<file path="src/rtl/riscy_pkg.sv">
// -----------------------------------------------------------------------------
// riscy_pkg
// Shared definitions for the register-file write-back path.
//   XLEN        : datapath width
//   REG_ADDR_W  : register address width (32 architectural registers)
//   wb_entry_t  : one queued retire result {rd, data}
// -----------------------------------------------------------------------------
package riscy_pkg;

  localparam int XLEN       = 32;
  localparam int REG_ADDR_W = 5;

  typedef struct packed {
    logic [REG_ADDR_W-1:0] rd;
    logic [XLEN-1:0]       data;
  } wb_entry_t;

endpackage

</file>
<file path="src/rtl/regfile_writeback_if.sv">
// -----------------------------------------------------------------------------
// regfile_writeback_if
// Retire-result channels from the LSU and the ALU into the write-back
// sequencer.
//   lsu_valid/lsu_rd/lsu_data, lsu_ready : LSU result channel
//   alu_valid/alu_rd/alu_data, alu_ready : ALU result channel
// Modports: master = result producers, slave = write-back sequencer.
//
// Handshake: a result transfers on a rising clock edge where valid and ready
// are both high. The producer holds rd/data stable while valid is high and
// ready is low. Ready never depends on the same channel's valid.
// -----------------------------------------------------------------------------
interface regfile_writeback_if #(
  parameter int XLEN = riscy_pkg::XLEN
);
  logic            lsu_valid;
  logic [4:0]      lsu_rd;
  logic [XLEN-1:0] lsu_data;
  logic            lsu_ready;

  logic            alu_valid;
  logic [4:0]      alu_rd;
  logic [XLEN-1:0] alu_data;
  logic            alu_ready;

  modport master (
    output lsu_valid, lsu_rd, lsu_data,
    input  lsu_ready,
    output alu_valid, alu_rd, alu_data,
    input  alu_ready
  );

  modport slave (
    input  lsu_valid, lsu_rd, lsu_data,
    output lsu_ready,
    input  alu_valid, alu_rd, alu_data,
    output alu_ready
  );
endinterface

</file>
<file path="src/rtl/wb_fifo.sv">
// -----------------------------------------------------------------------------
// wb_fifo
// Two-write / one-read circular buffer of wb_entry_t. Write port 0 is always
// the older of two same-cycle writes; port 1 is only used together with
// port 0. The whole entry array, its valid mask and the read pointer are
// exposed so the parent can search pending writes by age.
//   clk, rst            : clock, synchronous active-high reset
//   wr0_en_i/wr0_entry_i: first (older) write
//   wr1_en_i/wr1_entry_i: second (younger) write, only with wr0_en_i
//   pop_i               : remove head (caller guarantees not empty)
//   head_o, empty_o     : oldest entry, queue empty
//   count_o             : number of stored entries
//   entries_o, vld_o    : raw storage and per-slot valid mask
//   rd_ptr_o            : slot index of the head
// -----------------------------------------------------------------------------
module wb_fifo
  import riscy_pkg::*;
#(
  parameter int DEPTH = 4,
  localparam int PW   = $clog2(DEPTH),
  localparam int CW   = $clog2(DEPTH + 1)
) (
  input  logic             clk,
  input  logic             rst,
  input  logic             wr0_en_i,
  input  wb_entry_t        wr0_entry_i,
  input  logic             wr1_en_i,
  input  wb_entry_t        wr1_entry_i,
  input  logic             pop_i,
  output wb_entry_t        head_o,
  output logic             empty_o,
  output logic [CW-1:0]    count_o,
  output wb_entry_t        entries_o [DEPTH],
  output logic [DEPTH-1:0] vld_o,
  output logic [PW-1:0]    rd_ptr_o
);

  wb_entry_t        mem_q [DEPTH];
  wb_entry_t        mem_d [DEPTH];
  logic [DEPTH-1:0] vld_q, vld_d;
  logic [PW-1:0]    wr_ptr_q, wr_ptr_d;
  logic [PW-1:0]    rd_ptr_q, rd_ptr_d;
  logic [CW-1:0]    count_q, count_d;
  logic [PW-1:0]    wr_ptr_nx;

  assign wr_ptr_nx = wr_ptr_q + PW'(1);

  always_comb begin
    mem_d    = mem_q;
    vld_d    = vld_q;
    wr_ptr_d = wr_ptr_q;
    rd_ptr_d = rd_ptr_q;
    // Pop is applied first; pushes never target the head slot because the
    // parent only grants a push when a free slot exists before the pop.
    if (pop_i) begin
      vld_d[rd_ptr_q] = 1'b0;
      rd_ptr_d        = rd_ptr_q + PW'(1);
    end
    if (wr0_en_i) begin
      mem_d[wr_ptr_q] = wr0_entry_i;
      vld_d[wr_ptr_q] = 1'b1;
      wr_ptr_d        = wr_ptr_nx;
    end
    if (wr0_en_i && wr1_en_i) begin
      mem_d[wr_ptr_nx] = wr1_entry_i;
      vld_d[wr_ptr_nx] = 1'b1;
      wr_ptr_d         = wr_ptr_q + PW'(2);
    end
    count_d = count_q + CW'(wr0_en_i) + CW'(wr0_en_i && wr1_en_i) - CW'(pop_i);
  end

  always_ff @(posedge clk) begin
    if (rst) begin
      vld_q    <= '0;
      wr_ptr_q <= '0;
      rd_ptr_q <= '0;
      count_q  <= '0;
    end else begin
      vld_q    <= vld_d;
      wr_ptr_q <= wr_ptr_d;
      rd_ptr_q <= rd_ptr_d;
      count_q  <= count_d;
    end
  end

  // Payload storage needs no reset; the valid mask qualifies every slot.
  always_ff @(posedge clk) begin
    mem_q <= mem_d;
  end

  assign head_o    = mem_q[rd_ptr_q];
  assign empty_o   = (count_q == '0);
  assign count_o   = count_q;
  assign entries_o = mem_q;
  assign vld_o     = vld_q;
  assign rd_ptr_o  = rd_ptr_q;

endmodule

</file>
<file path="src/rtl/regfile_writeback.sv">
// -----------------------------------------------------------------------------
// regfile_writeback
// Write-side sequencer for the 32x32 register file. Accepts LSU and ALU
// retire results, queues them in order (LSU older on a tie), drains one
// entry per cycle onto the write port and flags pending writes to the two
// decode read addresses.
//   clk, rst              : clock, synchronous active-high reset
//   rif (slave)           : LSU/ALU result channels
//   we3, a3, wd3          : register file write port
//   q1, q2                : decode read addresses
//   busy1, busy2          : a queued write targets q1/q2
//   fwd1_hit/fwd1_data,
//   fwd2_hit/fwd2_data    : forwarding of the youngest queued value
//   empty                 : queue empty
// Build option: RF_WB_BYPASS_EN enables the forwarding outputs; without it
// they are tied to zero and the port list is unchanged.
// Parameter XLEN must equal riscy_pkg::XLEN, since entries use wb_entry_t.
// -----------------------------------------------------------------------------
module regfile_writeback #(
  parameter int DEPTH = 4,
  parameter int XLEN  = riscy_pkg::XLEN
) (
  input  logic                    clk,
  input  logic                    rst,
  regfile_writeback_if.slave      rif,
  output logic                    we3,
  output logic [4:0]              a3,
  output logic [XLEN-1:0]         wd3,
  input  logic [4:0]              q1,
  input  logic [4:0]              q2,
  output logic                    busy1,
  output logic                    busy2,
  output logic                    fwd1_hit,
  output logic                    fwd2_hit,
  output logic [XLEN-1:0]         fwd1_data,
  output logic [XLEN-1:0]         fwd2_data,
  output logic                    empty
);
  import riscy_pkg::*;

  localparam int PW = $clog2(DEPTH);
  localparam int CW = $clog2(DEPTH + 1);

  wb_entry_t        head;
  wb_entry_t        entries [DEPTH];
  logic [DEPTH-1:0] vld;
  logic [PW-1:0]    rd_ptr;
  logic [CW-1:0]    count;
  logic             fifo_empty;
  logic [CW:0]      count_ext;
  logic             lsu_hs, alu_hs;
  logic             lsu_push, alu_push;
  wb_entry_t        lsu_entry, alu_entry;
  wb_entry_t        wr0_entry;

  // Space is judged on the registered count only, so ready has no path from
  // the same-cycle pop; this costs one entry of headroom.
  assign count_ext     = {1'b0, count};
  assign rif.lsu_ready = !rst && (count_ext <= (CW+1)'(DEPTH - 1));
  assign lsu_hs        = rif.lsu_valid && rif.lsu_ready;
  assign rif.alu_ready = !rst && ((count_ext + (CW+1)'(lsu_hs)) <= (CW+1)'(DEPTH - 1));
  assign alu_hs        = rif.alu_valid && rif.alu_ready;

  // x0 results complete the handshake but are dropped.
  assign lsu_push  = lsu_hs && (rif.lsu_rd != 5'd0);
  assign alu_push  = alu_hs && (rif.alu_rd != 5'd0);
  assign lsu_entry = '{rd: rif.lsu_rd, data: rif.lsu_data};
  assign alu_entry = '{rd: rif.alu_rd, data: rif.alu_data};
  assign wr0_entry = lsu_push ? lsu_entry : alu_entry;

  wb_fifo #(.DEPTH(DEPTH)) u_fifo (
    .clk        (clk),
    .rst        (rst),
    .wr0_en_i   (lsu_push || alu_push),
    .wr0_entry_i(wr0_entry),
    .wr1_en_i   (lsu_push && alu_push),
    .wr1_entry_i(alu_entry),
    .pop_i      (we3),
    .head_o     (head),
    .empty_o    (fifo_empty),
    .count_o    (count),
    .entries_o  (entries),
    .vld_o      (vld),
    .rd_ptr_o   (rd_ptr)
  );

  // Drain: head goes out every cycle the queue is non-empty.
  assign empty = rst || fifo_empty;
  assign we3   = !empty;
  assign a3    = we3 ? head.rd   : 5'd0;
  assign wd3   = we3 ? head.data : '0;

  // Busy looks at stored entries only, never at this cycle's incoming results.
  always_comb begin
    busy1 = 1'b0;
    busy2 = 1'b0;
    for (int i = 0; i < DEPTH; i++) begin
      if (vld[i] && (entries[i].rd == q1)) busy1 = 1'b1;
      if (vld[i] && (entries[i].rd == q2)) busy2 = 1'b1;
    end
    if (rst || (q1 == 5'd0)) busy1 = 1'b0;
    if (rst || (q2 == 5'd0)) busy2 = 1'b0;
  end

`ifdef RF_WB_BYPASS_EN
  logic [PW-1:0] age_idx;

  // Walk from head (oldest) to tail; later matches overwrite earlier ones so
  // the youngest pending value wins.
  always_comb begin
    fwd1_data = '0;
    fwd2_data = '0;
    age_idx   = '0;
    for (int k = 0; k < DEPTH; k++) begin
      age_idx = rd_ptr + PW'(k);
      if (vld[age_idx] && (entries[age_idx].rd == q1)) fwd1_data = entries[age_idx].data;
      if (vld[age_idx] && (entries[age_idx].rd == q2)) fwd2_data = entries[age_idx].data;
    end
    if (!busy1) fwd1_data = '0;
    if (!busy2) fwd2_data = '0;
  end

  assign fwd1_hit = busy1;
  assign fwd2_hit = busy2;
`else
  logic unused_bypass;

  always_comb begin
    unused_bypass = ^rd_ptr;
    for (int i = 0; i < DEPTH; i++) begin
      unused_bypass = unused_bypass ^ (^entries[i].data);
    end
  end

  assign fwd1_hit  = 1'b0;
  assign fwd2_hit  = 1'b0;
  assign fwd1_data = '0;
  assign fwd2_data = '0;
`endif

endmodule
</file>
<file path="src/flat_wrapper.sv">
// flat-port wrapper written by rule: the top's interface ports become plain ports
module regfile_writeback_flat import riscy_pkg::*;
#(
  parameter int DEPTH = 4,
  parameter int XLEN  = riscy_pkg::XLEN
)
  (clk, rst, we3, a3, wd3, q1, q2, busy1, busy2, fwd1_hit, fwd2_hit, fwd1_data, fwd2_data, empty, rif_lsu_valid, rif_lsu_rd, rif_lsu_data, rif_lsu_ready, rif_alu_valid, rif_alu_rd, rif_alu_data, rif_alu_ready);
  regfile_writeback_if #(.XLEN(XLEN)) rif_i ();
  input  logic clk;
  input  logic rst;
  output logic we3;
  output logic [4:0] a3;
  output logic [XLEN-1:0] wd3;
  input  logic [4:0] q1;
  input  logic [4:0] q2;
  output logic busy1;
  output logic busy2;
  output logic fwd1_hit;
  output logic fwd2_hit;
  output logic [XLEN-1:0] fwd1_data;
  output logic [XLEN-1:0] fwd2_data;
  output logic empty;
  input wire logic [$bits(rif_i.lsu_valid)-1:0] rif_lsu_valid;
  input wire logic [$bits(rif_i.lsu_rd)-1:0] rif_lsu_rd;
  input wire logic [$bits(rif_i.lsu_data)-1:0] rif_lsu_data;
  output wire logic [$bits(rif_i.lsu_ready)-1:0] rif_lsu_ready;
  input wire logic [$bits(rif_i.alu_valid)-1:0] rif_alu_valid;
  input wire logic [$bits(rif_i.alu_rd)-1:0] rif_alu_rd;
  input wire logic [$bits(rif_i.alu_data)-1:0] rif_alu_data;
  output wire logic [$bits(rif_i.alu_ready)-1:0] rif_alu_ready;
  assign rif_i.lsu_valid = rif_lsu_valid;
  assign rif_i.lsu_rd = rif_lsu_rd;
  assign rif_i.lsu_data = rif_lsu_data;
  assign rif_lsu_ready = rif_i.lsu_ready;
  assign rif_i.alu_valid = rif_alu_valid;
  assign rif_i.alu_rd = rif_alu_rd;
  assign rif_i.alu_data = rif_alu_data;
  assign rif_alu_ready = rif_i.alu_ready;
  regfile_writeback #(.DEPTH(DEPTH), .XLEN(XLEN)) u_core (.clk(clk), .rst(rst), .rif(rif_i), .we3(we3), .a3(a3), .wd3(wd3), .q1(q1), .q2(q2), .busy1(busy1), .busy2(busy2), .fwd1_hit(fwd1_hit), .fwd2_hit(fwd2_hit), .fwd1_data(fwd1_data), .fwd2_data(fwd2_data), .empty(empty));
endmodule
</file>
<file path="config.mk">
export PLATFORM = ihp-sg13g2
export DESIGN_NAME = regfile_writeback_flat
export DESIGN_NICKNAME = d
export VERILOG_FILES = /design/src/rtl/riscy_pkg.sv /design/src/rtl/regfile_writeback_if.sv /design/src/rtl/wb_fifo.sv /design/src/rtl/regfile_writeback.sv /design/src/flat_wrapper.sv
export SDC_FILE = /design/constraint.sdc
export NUM_CORES = 1
export LEC_CHECK = 0
export BUFFER_PORTS_ARGS = -buffer_cell sg13g2_buf_2
export CAP_MARGIN = 15
export CELL_PAD_IN_SITES_DETAIL_PLACEMENT = 2
export CELL_PAD_IN_SITES_GLOBAL_PLACEMENT = 2
export CORE_MARGIN = 20
export CORE_UTILIZATION = 34
export CTS_CLUSTER_SIZE = 6
export DETAILED_ROUTE_END_ITERATION = 8
export PLACE_DENSITY_LB_ADDON = 0.15
export SLEW_MARGIN = 40
export SYNTH_ARGS = -nofsm -noshare
export SYNTH_HDL_FRONTEND = slang
export SYNTH_HIERARCHICAL = 1
export SYNTH_SLANG_ARGS = --single-unit
</file>
<file path="constraint.sdc">
create_clock -name clk -period 1.45 [get_ports clk]
set_clock_uncertainty 0.05 [all_clocks]
set_input_delay 0.145 -clock clk [delete_from_list [all_inputs] [get_ports clk]]
set_output_delay 0.145 -clock clk [all_outputs]
set_load 0.005 [all_outputs]
</file>
=== Word level (Yosys, flattened, before mapping) ===
Index checks and enable logic that the tools add are counted.

* ROM bits: 0
* Word-level logic and storage cells: 115
* Bits in writable memories: 0
* Register bits: 159
* Memories: 0
* Bits in latches: 0

* Mux-type cells: 35
* Bitwise gates (word level): 7
* Equal/unequal tests: 8
* Divide/modulo/power cells: 0
* $mul: 0
* Shifts and indexed selects: 0
* Magnitude comparators: 13
* Reductions and logical operators: 33
* $add $sub $neg: 7

{| class="wikitable"
|+ Operators by type and width
! cell !! count
|-
| 148-bit bitwise mux || 2
|-
| 148-bit two-way mux || 2
|-
| 37-bit two-way mux || 5
|-
| 37-bit demux with 2-bit select || 2
|-
| 37-bit binary-select mux with 2-bit select || 1
|-
| 5-bit equality test || 8
|-
| 32-bit two-way mux || 1
|-
| 1-bit logical AND || 21
|-
| 1-bit two-way mux || 13
|-
| 4-bit two-way mux || 3
|-
| 5-bit logical NOT || 2
|-
| 5-bit nonzero test || 2
|-
| 3-bit greater-or-equal comparator (second input constant) || 3
|-
| 2-bit by 3-bit less-than comparator with 1-bit output (second input constant) || 3
|-
| 2-bit inverter with 3-bit output || 3
|-
| 4-bit bitwise OR || 2
|-
| 3-bit by 1-bit adder with 3-bit output || 2
|-
| 1-bit demux with 2-bit select || 3
|-
| 2-bit by 1-bit greater-or-equal comparator with 1-bit output (second input constant) || 3
|-
| 3-bit by 1-bit less-than comparator with 1-bit output (second input constant) || 2
|-
| 5-bit two-way mux || 1
|-
| 2-bit by 1-bit adder with 2-bit output (second input constant) || 2
|-
| 3-bit by 1-bit adder with 4-bit output || 1
|-
| 4-bit AND || 1
|-
| 10 further kinds || 15
|}

=== Longest topological paths before layout ===
Gate-level depths: netlist of run 1.

* Depth after elaboration: 12
* Depth in mapped cells: 14
* Mapped depth without buffers: 8

=== By module ===
Netlist of run 1, hierarchy kept.

{| class="wikitable"
|+ By module, submodules not included
! module !! times used !! cells an instance !! area each (um^2)
|-
| wb_fifo || 1 || 762 || 14,475.1
|-
| regfile_writeback || 1 || 233 || 2,594.4
|}

=== Worst setup path before layout of run 1 ===
No wires, ideal clock.

* Path kind: register to register
* From: register u_core.u_fifo.count_q[2], in the netlist u_core/u_fifo/count_o[2]
* To: register u_core.u_fifo.mem_q, in the netlist u_core/u_fifo/entries_o[39]
* Stages on the path, launching flop included: 15
* Period minus slack after synthesis: 1,568 ps
* Library setup time: 122 ps
* Slack: -118 ps
* Arrival time: 1,396 ps
* Data required time: 1,278 ps
* Cell sequence: dfrbpq_1 nor2_2 nand2_1 a21oi_2 buf_8 buf_8 or2_1 buf_8 and2_2 and2_1 buf_4 or2_1 buf_8 buf_16 o21ai_1

* Cells in the longest elaborated chain, start to end: 12
* Elaborated cells between the ends (all ways): 17
* Classes of those cells: 1 x add/sub; 2 x order compare; 5 x mux; 9 x reduce/logical

{| class="wikitable"
|+ Ends and longest elaborated chain
! what !! RTL line !! source
|-
| start, declared || wb_fifo.sv:43 || <nowiki>logic [CW-1:0] count_q, count_d;</nowiki>
|-
| start signal, assigned || wb_fifo.sv:82 || <nowiki>count_q <= count_d;</nowiki>
|-
| 3-bit by 2-bit <= comparator with 1-bit output * || regfile_writeback.sv:59 || <nowiki>assign rif.lsu_ready = !rst && (count_ext <= (CW+1)'(DEPTH - 1));</nowiki>
|-
| 1-bit logical AND * || regfile_writeback.sv:59 ||
|-
| via rif_lsu_ready || flat_wrapper.sv:26 || <nowiki>output wire logic [$bits(rif_i.lsu_ready)-1:0] rif_lsu_ready;</nowiki>
|-
| 1-bit logical AND * || regfile_writeback.sv:60 || <nowiki>assign lsu_hs = rif.lsu_valid && rif.lsu_ready;</nowiki>
|-
| 3-bit by 1-bit adder with 4-bit output || regfile_writeback.sv:61 || <nowiki>assign rif.alu_ready = !rst && ((count_ext + (CW+1)'(lsu_hs)) <= (CW+1)'(DEPTH - 1));</nowiki>
|-
| 4-bit by 2-bit <= comparator with 1-bit output || regfile_writeback.sv:61 ||
|-
| 1-bit logical AND || regfile_writeback.sv:61 ||
|-
| 1-bit logical AND || regfile_writeback.sv:62 || <nowiki>assign alu_hs = rif.alu_valid && rif.alu_ready;</nowiki>
|-
| 1-bit logical AND || regfile_writeback.sv:66 || <nowiki>assign alu_push = alu_hs && (rif.alu_rd != 5'd0);</nowiki>
|-
| 1-bit logical OR || regfile_writeback.sv:74 || <nowiki>.wr0_en_i (lsu_push || alu_push),</nowiki>
|-
| 148-bit two-way mux || wb_fifo.sv:59 || <nowiki>if (wr0_en_i) begin</nowiki>
|-
| 148-bit bitwise mux || wb_fifo.sv:65 || <nowiki>mem_d[wr_ptr_nx] = wr1_entry_i;</nowiki>
|-
| 148-bit two-way mux * || wb_fifo.sv:64 || <nowiki>if (wr0_en_i && wr1_en_i) begin</nowiki>
|-
| end signal, assigned || wb_fifo.sv:88 || <nowiki>mem_q <= mem_d;</nowiki>
|-
| end, declared || wb_fifo.sv:38 || <nowiki>wb_entry_t mem_q [DEPTH];</nowiki>
|}

Mark *: on every way through the listed nets, which the timed path passes. The rest lies on a longest branch.
A chain may end at the register's enable or synchronous reset.

=== Final worst setup path of run 1 ===
* From: register u_core.u_fifo.count_q[2], in the netlist u_core/u_fifo/count_o[2]
* To: register u_core.u_fifo.mem_q, in the netlist u_core/u_fifo/entries_o[107]

* Cells in the longest elaborated chain, start to end: 12
* Elaborated cells between the ends (all ways): 17
* Classes of those cells: 1 x add/sub; 2 x order compare; 5 x mux; 9 x reduce/logical

{| class="wikitable"
|+ Ends and longest elaborated chain
! what !! RTL line
|-
| 3-bit by 2-bit <= comparator with 1-bit output || regfile_writeback.sv:59
|-
| 1-bit logical AND || regfile_writeback.sv:59
|-
| 1-bit logical AND || regfile_writeback.sv:60
|-
| 3-bit by 1-bit adder with 4-bit output || regfile_writeback.sv:61
|-
| 4-bit by 2-bit <= comparator with 1-bit output || regfile_writeback.sv:61
|-
| 1-bit logical AND || regfile_writeback.sv:61
|-
| 1-bit logical AND || regfile_writeback.sv:62
|-
| 1-bit logical AND || regfile_writeback.sv:66
|-
| 1-bit logical OR || regfile_writeback.sv:74
|-
| 148-bit two-way mux || wb_fifo.sv:59
|-
| 148-bit bitwise mux || wb_fifo.sv:65
|-
| 148-bit two-way mux * || wb_fifo.sv:64
|}

Every way passes the cells marked *; elsewhere a longest branch is shown, timed or not.

==> results of run 1 <==
stage by stage:
stage	power, W	hold slack [ps]	utilization	TNS, ps	setup slack, ps
6_report	0.02074	52.46	0.5172	-14820	-232.1
5_1_grt	0.02162	40.47	0.5172	-34560	-324.0
4_1_cts	0.02006	2.600	0.4848	-5336	-92.06
3_5_place_dp	0.01440	243.7	0.4171	-19500	-193.8
3_3_place_gp	0.01425	237.3	0.4171	-16120	-175.2
2_1_floorplan	0.01264	188.5	-	-5208	-88.86
timing repair:
| action | CTS | global route |
|---|---|---|
| gates resized for setup | 141 | 134 |
| setup buffers | 22 | 41 |
| endpoints found under the setup margin | 193 | 198 |
| endpoints found under the hold margin | 130 | 5 |
| pin swaps | 104 | 79 |
| hold buffers | 34 | 3 |
cells in the final DEF (no fill, tap or decap):
| cell type | Yosys | layout |
|---|---|---|
| a21oi_1 | 7 | 3 |
| a21oi_2 | 1 | 5 |
| a221oi_1 | 3 | 3 |
| a22oi_1 | 152 | 152 |
| and2_1 | 51 | 46 |
| and2_2 | 1 | 6 |
| and3_1 | 2 | 2 |
| buf_1 | 78 | 55 |
| buf_16 | 3 | 60 |
| buf_2 | 22 | 154 |
| buf_4 | 20 | 19 |
| buf_8 | 14 | 104 |
| dfrbpq_1 | 159 | 140 |
| dfrbpq_2 | 0 | 19 |
| dlygate4sd3_1 | 0 | 37 |
| inv_1 | 83 | 84 |
| inv_2 | 1 | 1 |
| mux2_1 | 37 | 28 |
| mux2_2 | 0 | 9 |
| mux4_1 | 37 | 37 |
| nand2_1 | 152 | 117 |
| nand2_2 | 1 | 36 |
| nand2b_1 | 3 | 2 |
| nand2b_2 | 1 | 2 |
| nand3_1 | 4 | 4 |
| nor2_1 | 8 | 6 |
| nor2_2 | 1 | 3 |
| nor2b_1 | 3 | 2 |
| nor2b_2 | 1 | 2 |
| nor3_1 | 4 | 1 |
| nor3_2 | 2 | 5 |
| nor4_1 | 10 | 2 |
| nor4_2 | 1 | 9 |
| o21ai_1 | 82 | 82 |
| or2_1 | 4 | 4 |
| tiehi | 1 | 159 |
| tielo | 1 | 66 |
| xnor2_1 | 12 | 12 |
| xor2_1 | 33 | 33 |
sequential cells by signal, indices dropped and copies added, names as in the netlist:
signal and count:
u_core/u_fifo/rd_ptr_o 2, u_core/u_fifo/entries_o 148, u_core/u_fifo/vld_o 4, u_core/u_fifo/count_o 3
u_core/u_fifo/wr_ptr_q 2
Yosys cell counts (2+ instances only):
master    instances  area share
dfrbpq_1        159        0.46
a22oi_1         152       0.097
nand2_1         152       0.065
inv_1            83       0.026
o21ai_1          82       0.044
buf_1            78       0.033
and2_1           51       0.027
mux2_1           37       0.039
mux4_1           37       0.083
xor2_1           33       0.028
buf_2            22       0.012
buf_4            20       0.017
buf_8            14       0.019
xnor2_1          12       0.010
nor4_1           10      0.0064
nor2_1            8      0.0034
a21oi_1           7      0.0037
nand3_1           4      0.0021
nor3_1            4      0.0021
or2_1             4      0.0021
a221oi_1          3      0.0026
buf_16            3      0.0080
nand2b_1          3      0.0016
nor2b_1           3      0.0016
and3_1            2      0.0015
nor3_2            2      0.0019
cell families after synthesis:
kind of cell / after synthesis / synth area share
buffers and inverters: 221 / 0.1161
AO/OA/AOI/OAI: 245 / 0.1473
other: 2 / 0.0008504
flip-flops: 159 / 0.4563
multiplexers: 74 / 0.1219
AND/OR/NAND/NOR: 249 / 0.1193
XOR/XNOR: 45 / 0.03827
worst max-delay path: stages, from the launching register on:
cell	delay, ps
dfrbpq_2	180
nor2_2	70
and2_2	120
and3_1	140
or2_1	140
buf_2	120
o21ai_1	70
nand2b_2	150
buf_2	100
buf_8	90
buf_16	90
a22oi_1	110
nand2_1	110
power by group:
part	internal [W]	total, W	switching [W]
sequential	0.00861	0.00953	0.000923
clock	0.00328	0.00488	0.00160
combinational	0.00363	0.00632	0.00269
total	0.0155	0.0207	0.00521
layout make-up:
cell class | instances | area (µm²) | share of cell area
clock inverters | 1 | 5.443 | 0.0002146
tie cells | 225 | 1633 | 0.06439
multi-input cells | 613 | 7590 | 0.2993
flip-flops and latches | 159 | 7824 | 0.3085
clock buffers | 50 | 1511 | 0.05959
inverters | 84 | 459.0 | 0.01810
repair buffers | 379 | 6340 | 0.2500
layer usage:
metal | GRT usage | wire (µm) | vias up
Metal2 | 0.2368 | 31240 | 4153
Metal3 | 0.1489 | 22690 | 93
Metal4 | 0.001681 | 760 | 0
Metal5 | 0 | 0 | -
Metal1 | - | - | 4393
worst max-delay path by stage:
stage                                                 to  slack [ps]  cells after the start
floorplan            u_core/u_fifo/entries_o[39]$_DFF_P_         -90                     14
CTS                                                busy1         -90                      5
global route        u_core/u_fifo/entries_o[107]$_DFF_P_        -320                     12
global placement     u_core/u_fifo/entries_o[68]$_DFF_P_        -180                     11
finish              u_core/u_fifo/entries_o[107]$_DFF_P_        -230                     12
detailed placement   u_core/u_fifo/entries_o[86]$_DFF_P_        -190                     10
==> impl_metrics.env, run 1 <==
export IMPL_wl_per_cell_um=36.20
export IMPL_cellPowerDensity_mw_per_mm2=817.7
export IMPL_core_area_mm2=0.04904
export IMPL_grt_pass1_wl_um=74690
export IMPL_dieArea_mm2=0.06975
export IMPL_n_antenna_cell=0
export IMPL_hold_path_depth=4
export IMPL_r2r_slack_ps=-230
export IMPL_post_synth_num_cell_types=36
export IMPL_crit_start="u_core/u_fifo/count_o[2]$_SDFF_PP0_"
export IMPL_fillCellCount=2960
export IMPL_layout_setup_ws_ps=-232.1
export IMPL_hold_class="input port to flip-flop"
export IMPL_post_route_drc_count=0
export IMPL_cts_inserted_buffers=49
export IMPL_die_w_um=264.1
export IMPL_timing_rr_start="u_core/u_fifo/count_o[2]$_SDFF_PP0_"
export IMPL_fmax_mhz=594.5
export IMPL_syn_area_mm2=0.01708
export IMPL_drt_initial_drc_count=429
export IMPL_setup_viol=173
export IMPL_cts_tree="done"
export IMPL_nets=1599
export IMPL_pin_count=197
export IMPL_areaGrowthSynthToFinish_pct=48.53
export IMPL_path_max_fanout=8
export IMPL_wl_um=54700
export IMPL_end_kind="flip-flop"
export IMPL_drive_above_1_share=0.2872
export IMPL_ys_seq_area_frac=0.4563
export IMPL_maxSlewViolCount=0
export IMPL_grt_use_total=0.09453
export IMPL_rsz0062_at_grt="true"
export IMPL_start_util=0.3482
export IMPL_avgSynthCellArea_um2=17.16
export IMPL_timing_final_crit_period_ps=1682
export IMPL_rr_worst_depth=12
export IMPL_max_slew_margin=0.9117
export IMPL_worstSetupPathType="flip-flop to flip-flop"
export IMPL_cts_htree_levels=5
export IMPL_arrival_ps=1870
export IMPL_hold_path_startpoint="rif_lsu_data[23]"
export IMPL_startpoint_type="flip-flop"
export IMPL_portBuffers=130
export IMPL_row_count=58
export IMPL_leakagePower_nw=1690
export IMPL_tightest_slew_ps=221.3
export IMPL_ir_worst_vdd_uv=16050
export IMPL_instances_no_fill=1511
export IMPL_place_congestion=0.5072
export IMPL_required_ps=1640
export IMPL_placed_area_mm2=0.02046
export IMPL_vias=8639
export IMPL_syn_inst=995
export IMPL_final_hold_violation_count=0
export IMPL_clk_pin_slew_worst_paths_ps=30
export IMPL_worstHoldEndpoint="u_core/u_fifo/entries_o[97]$_DFF_P_"
export IMPL_place_inst=1367
export IMPL_run_status="complete, but fails checks"
export IMPL_maxCapViolations=0
export IMPL_violations="fanout limit, setup timing"
export IMPL_die_h_um=264.1
export IMPL_yosysWarnings=5
export IMPL_clk_latency_ps=380
export IMPL_grt_pass1_vias=9400
export IMPL_grt_overflow_total=0
export IMPL_antenna_found_initial=0
export IMPL_dr_pass1_iters=4
export IMPL_tap_cells=0
export IMPL_r2r_end="u_core/u_fifo/entries_o[107]$_DFF_P_"
export IMPL_grt_max_degree=17
export IMPL_clock_root_buffer="buf_8"
export IMPL_clkSinkCount=159
export IMPL_post_route_period_util=1.160
export IMPL_routed_via_density=5.717
export IMPL_final_area_mm2=0.02536
export IMPL_hpwlAfterDp_um=37870
export IMPL_synthFlopType="dfrbpq_1"
export IMPL_drv_fanout=1
export IMPL_ant_nets=0
export IMPL_ys_seq_elements=159
export IMPL_cts_max_path_buffers=3
Power figures use the tool's default switching activity.
==> run 2, diff against run 1 <==
Settings changed: CORE_MARGIN 20 to 30.
==> impl_metrics.env, run 2 (synthesis gave the netlist of run 1 again) <==
export IMPL_run_status="complete, but fails checks"
export IMPL_violations="fanout limit, setup timing"
export IMPL_final_cell_mix="tiehi, buf_2, a22oi_1, nand2_1, dfrbpq_1"
export IMPL_r2r_slack_ps=-120
export IMPL_hpwlAfterDp_um=40010
export IMPL_clkSinkCount=159
export IMPL_drt_initial_drc_count=350
export IMPL_die_w_um=284.1
export IMPL_maxSlewViolCount=0
export IMPL_rr_worst_depth=12
export IMPL_dieArea_mm2=0.08071
export IMPL_maxCapViolations=0
export IMPL_leakagePower_nw=1771
export IMPL_cellPowerDensity_mw_per_mm2=840.4
export IMPL_cts_htree_levels=5
export IMPL_setup_viol=166
export IMPL_ir_worst_vdd_uv=27020
export IMPL_wl_per_cell_um=35.61
export IMPL_areaGrowthSynthToFinish_pct=42.90
export IMPL_drive_above_1_share=0.2628
export IMPL_register_area_mm2=0.007833
export IMPL_cts_tree="done"
export IMPL_ant_nets=0
export IMPL_layout_setup_ws_ps=-118.1
export IMPL_post_route_period_util=1.081
export IMPL_hold_class="input port to flip-flop"
export IMPL_clock_root_buffer="buf_8"
export IMPL_grt_pass1_vias=9397
export IMPL_multi_input_area_mm2=0.007468
export IMPL_place_inst=1369
export IMPL_portBuffers=130
export IMPL_fmax_mhz=637.7
export IMPL_timing_rr_start="u_core/u_fifo/count_o[2]$_SDFF_PP0_"
export IMPL_timing_final_crit_period_ps=1568
export IMPL_start_util=0.3423
export IMPL_max_slew_margin=0.9157
export IMPL_grt_overflow_total=0
export IMPL_vias=8444
export IMPL_largest_reg_flops=148
export IMPL_cts_inserted_buffers=49
export IMPL_end_kind="flip-flop"
export IMPL_core_area_mm2=0.04989
export IMPL_fillCellCount=3095
export IMPL_instances_no_fill=1499
export IMPL_required_ps=1640
export IMPL_path_cells="nor2_2 -> buf_1 -> nand2_2 -> a21oi_2 -> or2_2 -> nand2_2 -> buf_1 -> nor3_2 -> or2_1 -> buf_8 -> buf_16 -> o21ai_1"
export IMPL_rsz0062_at_grt="true"
export IMPL_crit_start="u_core/u_fifo/count_o[2]$_SDFF_PP0_"
export IMPL_clk_pin_slew_worst_paths_ps=30
export IMPL_startpoint_type="flip-flop"
export IMPL_drv_fanout=1
export IMPL_grt_use_total=0.08493
export IMPL_grt_max_degree=17
export IMPL_critPathSlowestCell="dfrbpq_2"
export IMPL_hold_ws_ps=54.21
export IMPL_grt_pass1_wl_um=76740
export IMPL_tap_cells=0
export IMPL_wl_um=53390
export IMPL_clk_latency_ps=370
export IMPL_power_total_w=0.02051
export IMPL_final_hold_violation_count=0
export IMPL_nets=1587
export IMPL_cts_max_path_buffers=3
export IMPL_crit_end="u_core/u_fifo/entries_o[37]$_DFF_P_"
export IMPL_post_route_drc_count=0
export IMPL_die_h_um=284.1
export IMPL_r2r_end="u_core/u_fifo/entries_o[37]$_DFF_P_"
export IMPL_final_common_cell="tiehi"
export IMPL_arrival_ps=1760
export IMPL_worstSetupPathType="flip-flop to flip-flop"
export IMPL_antenna_found_initial=0
export IMPL_dr_pass1_iters=4
export IMPL_routed_via_density=5.633
export IMPL_tightest_slew_ps=211.3
export IMPL_n_antenna_cell=0
export IMPL_place_congestion=0.5331
export IMPL_row_count=59
export IMPL_path_max_fanout=7
export IMPL_crit_path_max_incr_delay_ps=190
export IMPL_pin_count=197
==> run 2: cell count changes in the layout (fill, tap and decap cells not counted), sizes merged <==
cell	delta
dlygate4sd3	-3
buf	-9
==> run 2: metal layers <==
metal	GRT usage	wire (µm)
Metal5	0	0
Metal2	0.2165	30190
Metal3	0.1317	22790
Metal4	0.0003185	397
==> run 2: worst max-delay path, delay by kind of cell, from the launching register on <==
family,cells,cell delay [ps]
AOI/OAI and AO/OA,2,180
and+or+nand+nor,6,630
DFF,1,190
buffers and inverters,4,400
==> run 2: area by class of cell <==
type | instances | area share
flip-flops and latches | 159 | 0.3210
multi-input cells | 613 | 0.3061
repair buffers | 367 | 0.2250
tie cells | 225 | 0.06692
clock buffers | 50 | 0.06194
inverters | 84 | 0.01881
clock inverters | 1 | 0.0002231
==> run 2: worst min path at each step <==
stage	start	end	slack, ps	cells past startpoint
finish	rif_alu_rd[1]	u_core/u_fifo/entries_o[107]$_DFF_P_	50	4
global route	rif_alu_rd[1]	u_core/u_fifo/entries_o[107]$_DFF_P_	30	4
CTS	rif_lsu_data[29]	u_core/u_fifo/entries_o[103]$_DFF_P_	40	4
detailed placement	u_core/u_fifo/entries_o[131]$_DFF_P_	u_core/u_fifo/entries_o[131]$_DFF_P_	240	2
global placement	u_core/u_fifo/entries_o[127]$_DFF_P_	u_core/u_fifo/entries_o[127]$_DFF_P_	240	2
floorplan	rif_alu_data[0]	u_core/u_fifo/entries_o[0]$_DFF_P_	190	2
==> run 2: what timing repair did <==
action	4_1_cts	5_1_grt
hold buffers	34	0
gates resized for setup	140	48
endpoints found under the setup margin	195	196
pin swaps	65	64
setup buffers	38	19
hold endpoints to repair	132	0
==> run 2: per-stage QoR <==
step	util	setup slack [ps]	area, µm²	TNS (ps)
after floorplan	-	-88.86	19000	-5208
after global placement	0.4120	-298.9	20550	-29790
after detailed placement	0.4120	-307.9	20550	-31590
after CTS	0.4800	-96.69	23940	-5384
after global routing	0.4891	-196.7	24400	-27130
final	0.4891	-118.1	24400	-9604
==> run 2: power by group <==
| part | switching (W) | internal, W |
|---|---|---|
| Clock | 0.00155 | 0.00328 |
| Sequential | 0.000866 | 0.00862 |
| Combinational | 0.00262 | 0.00357 |
| Total | 0.00503 | 0.0155 |
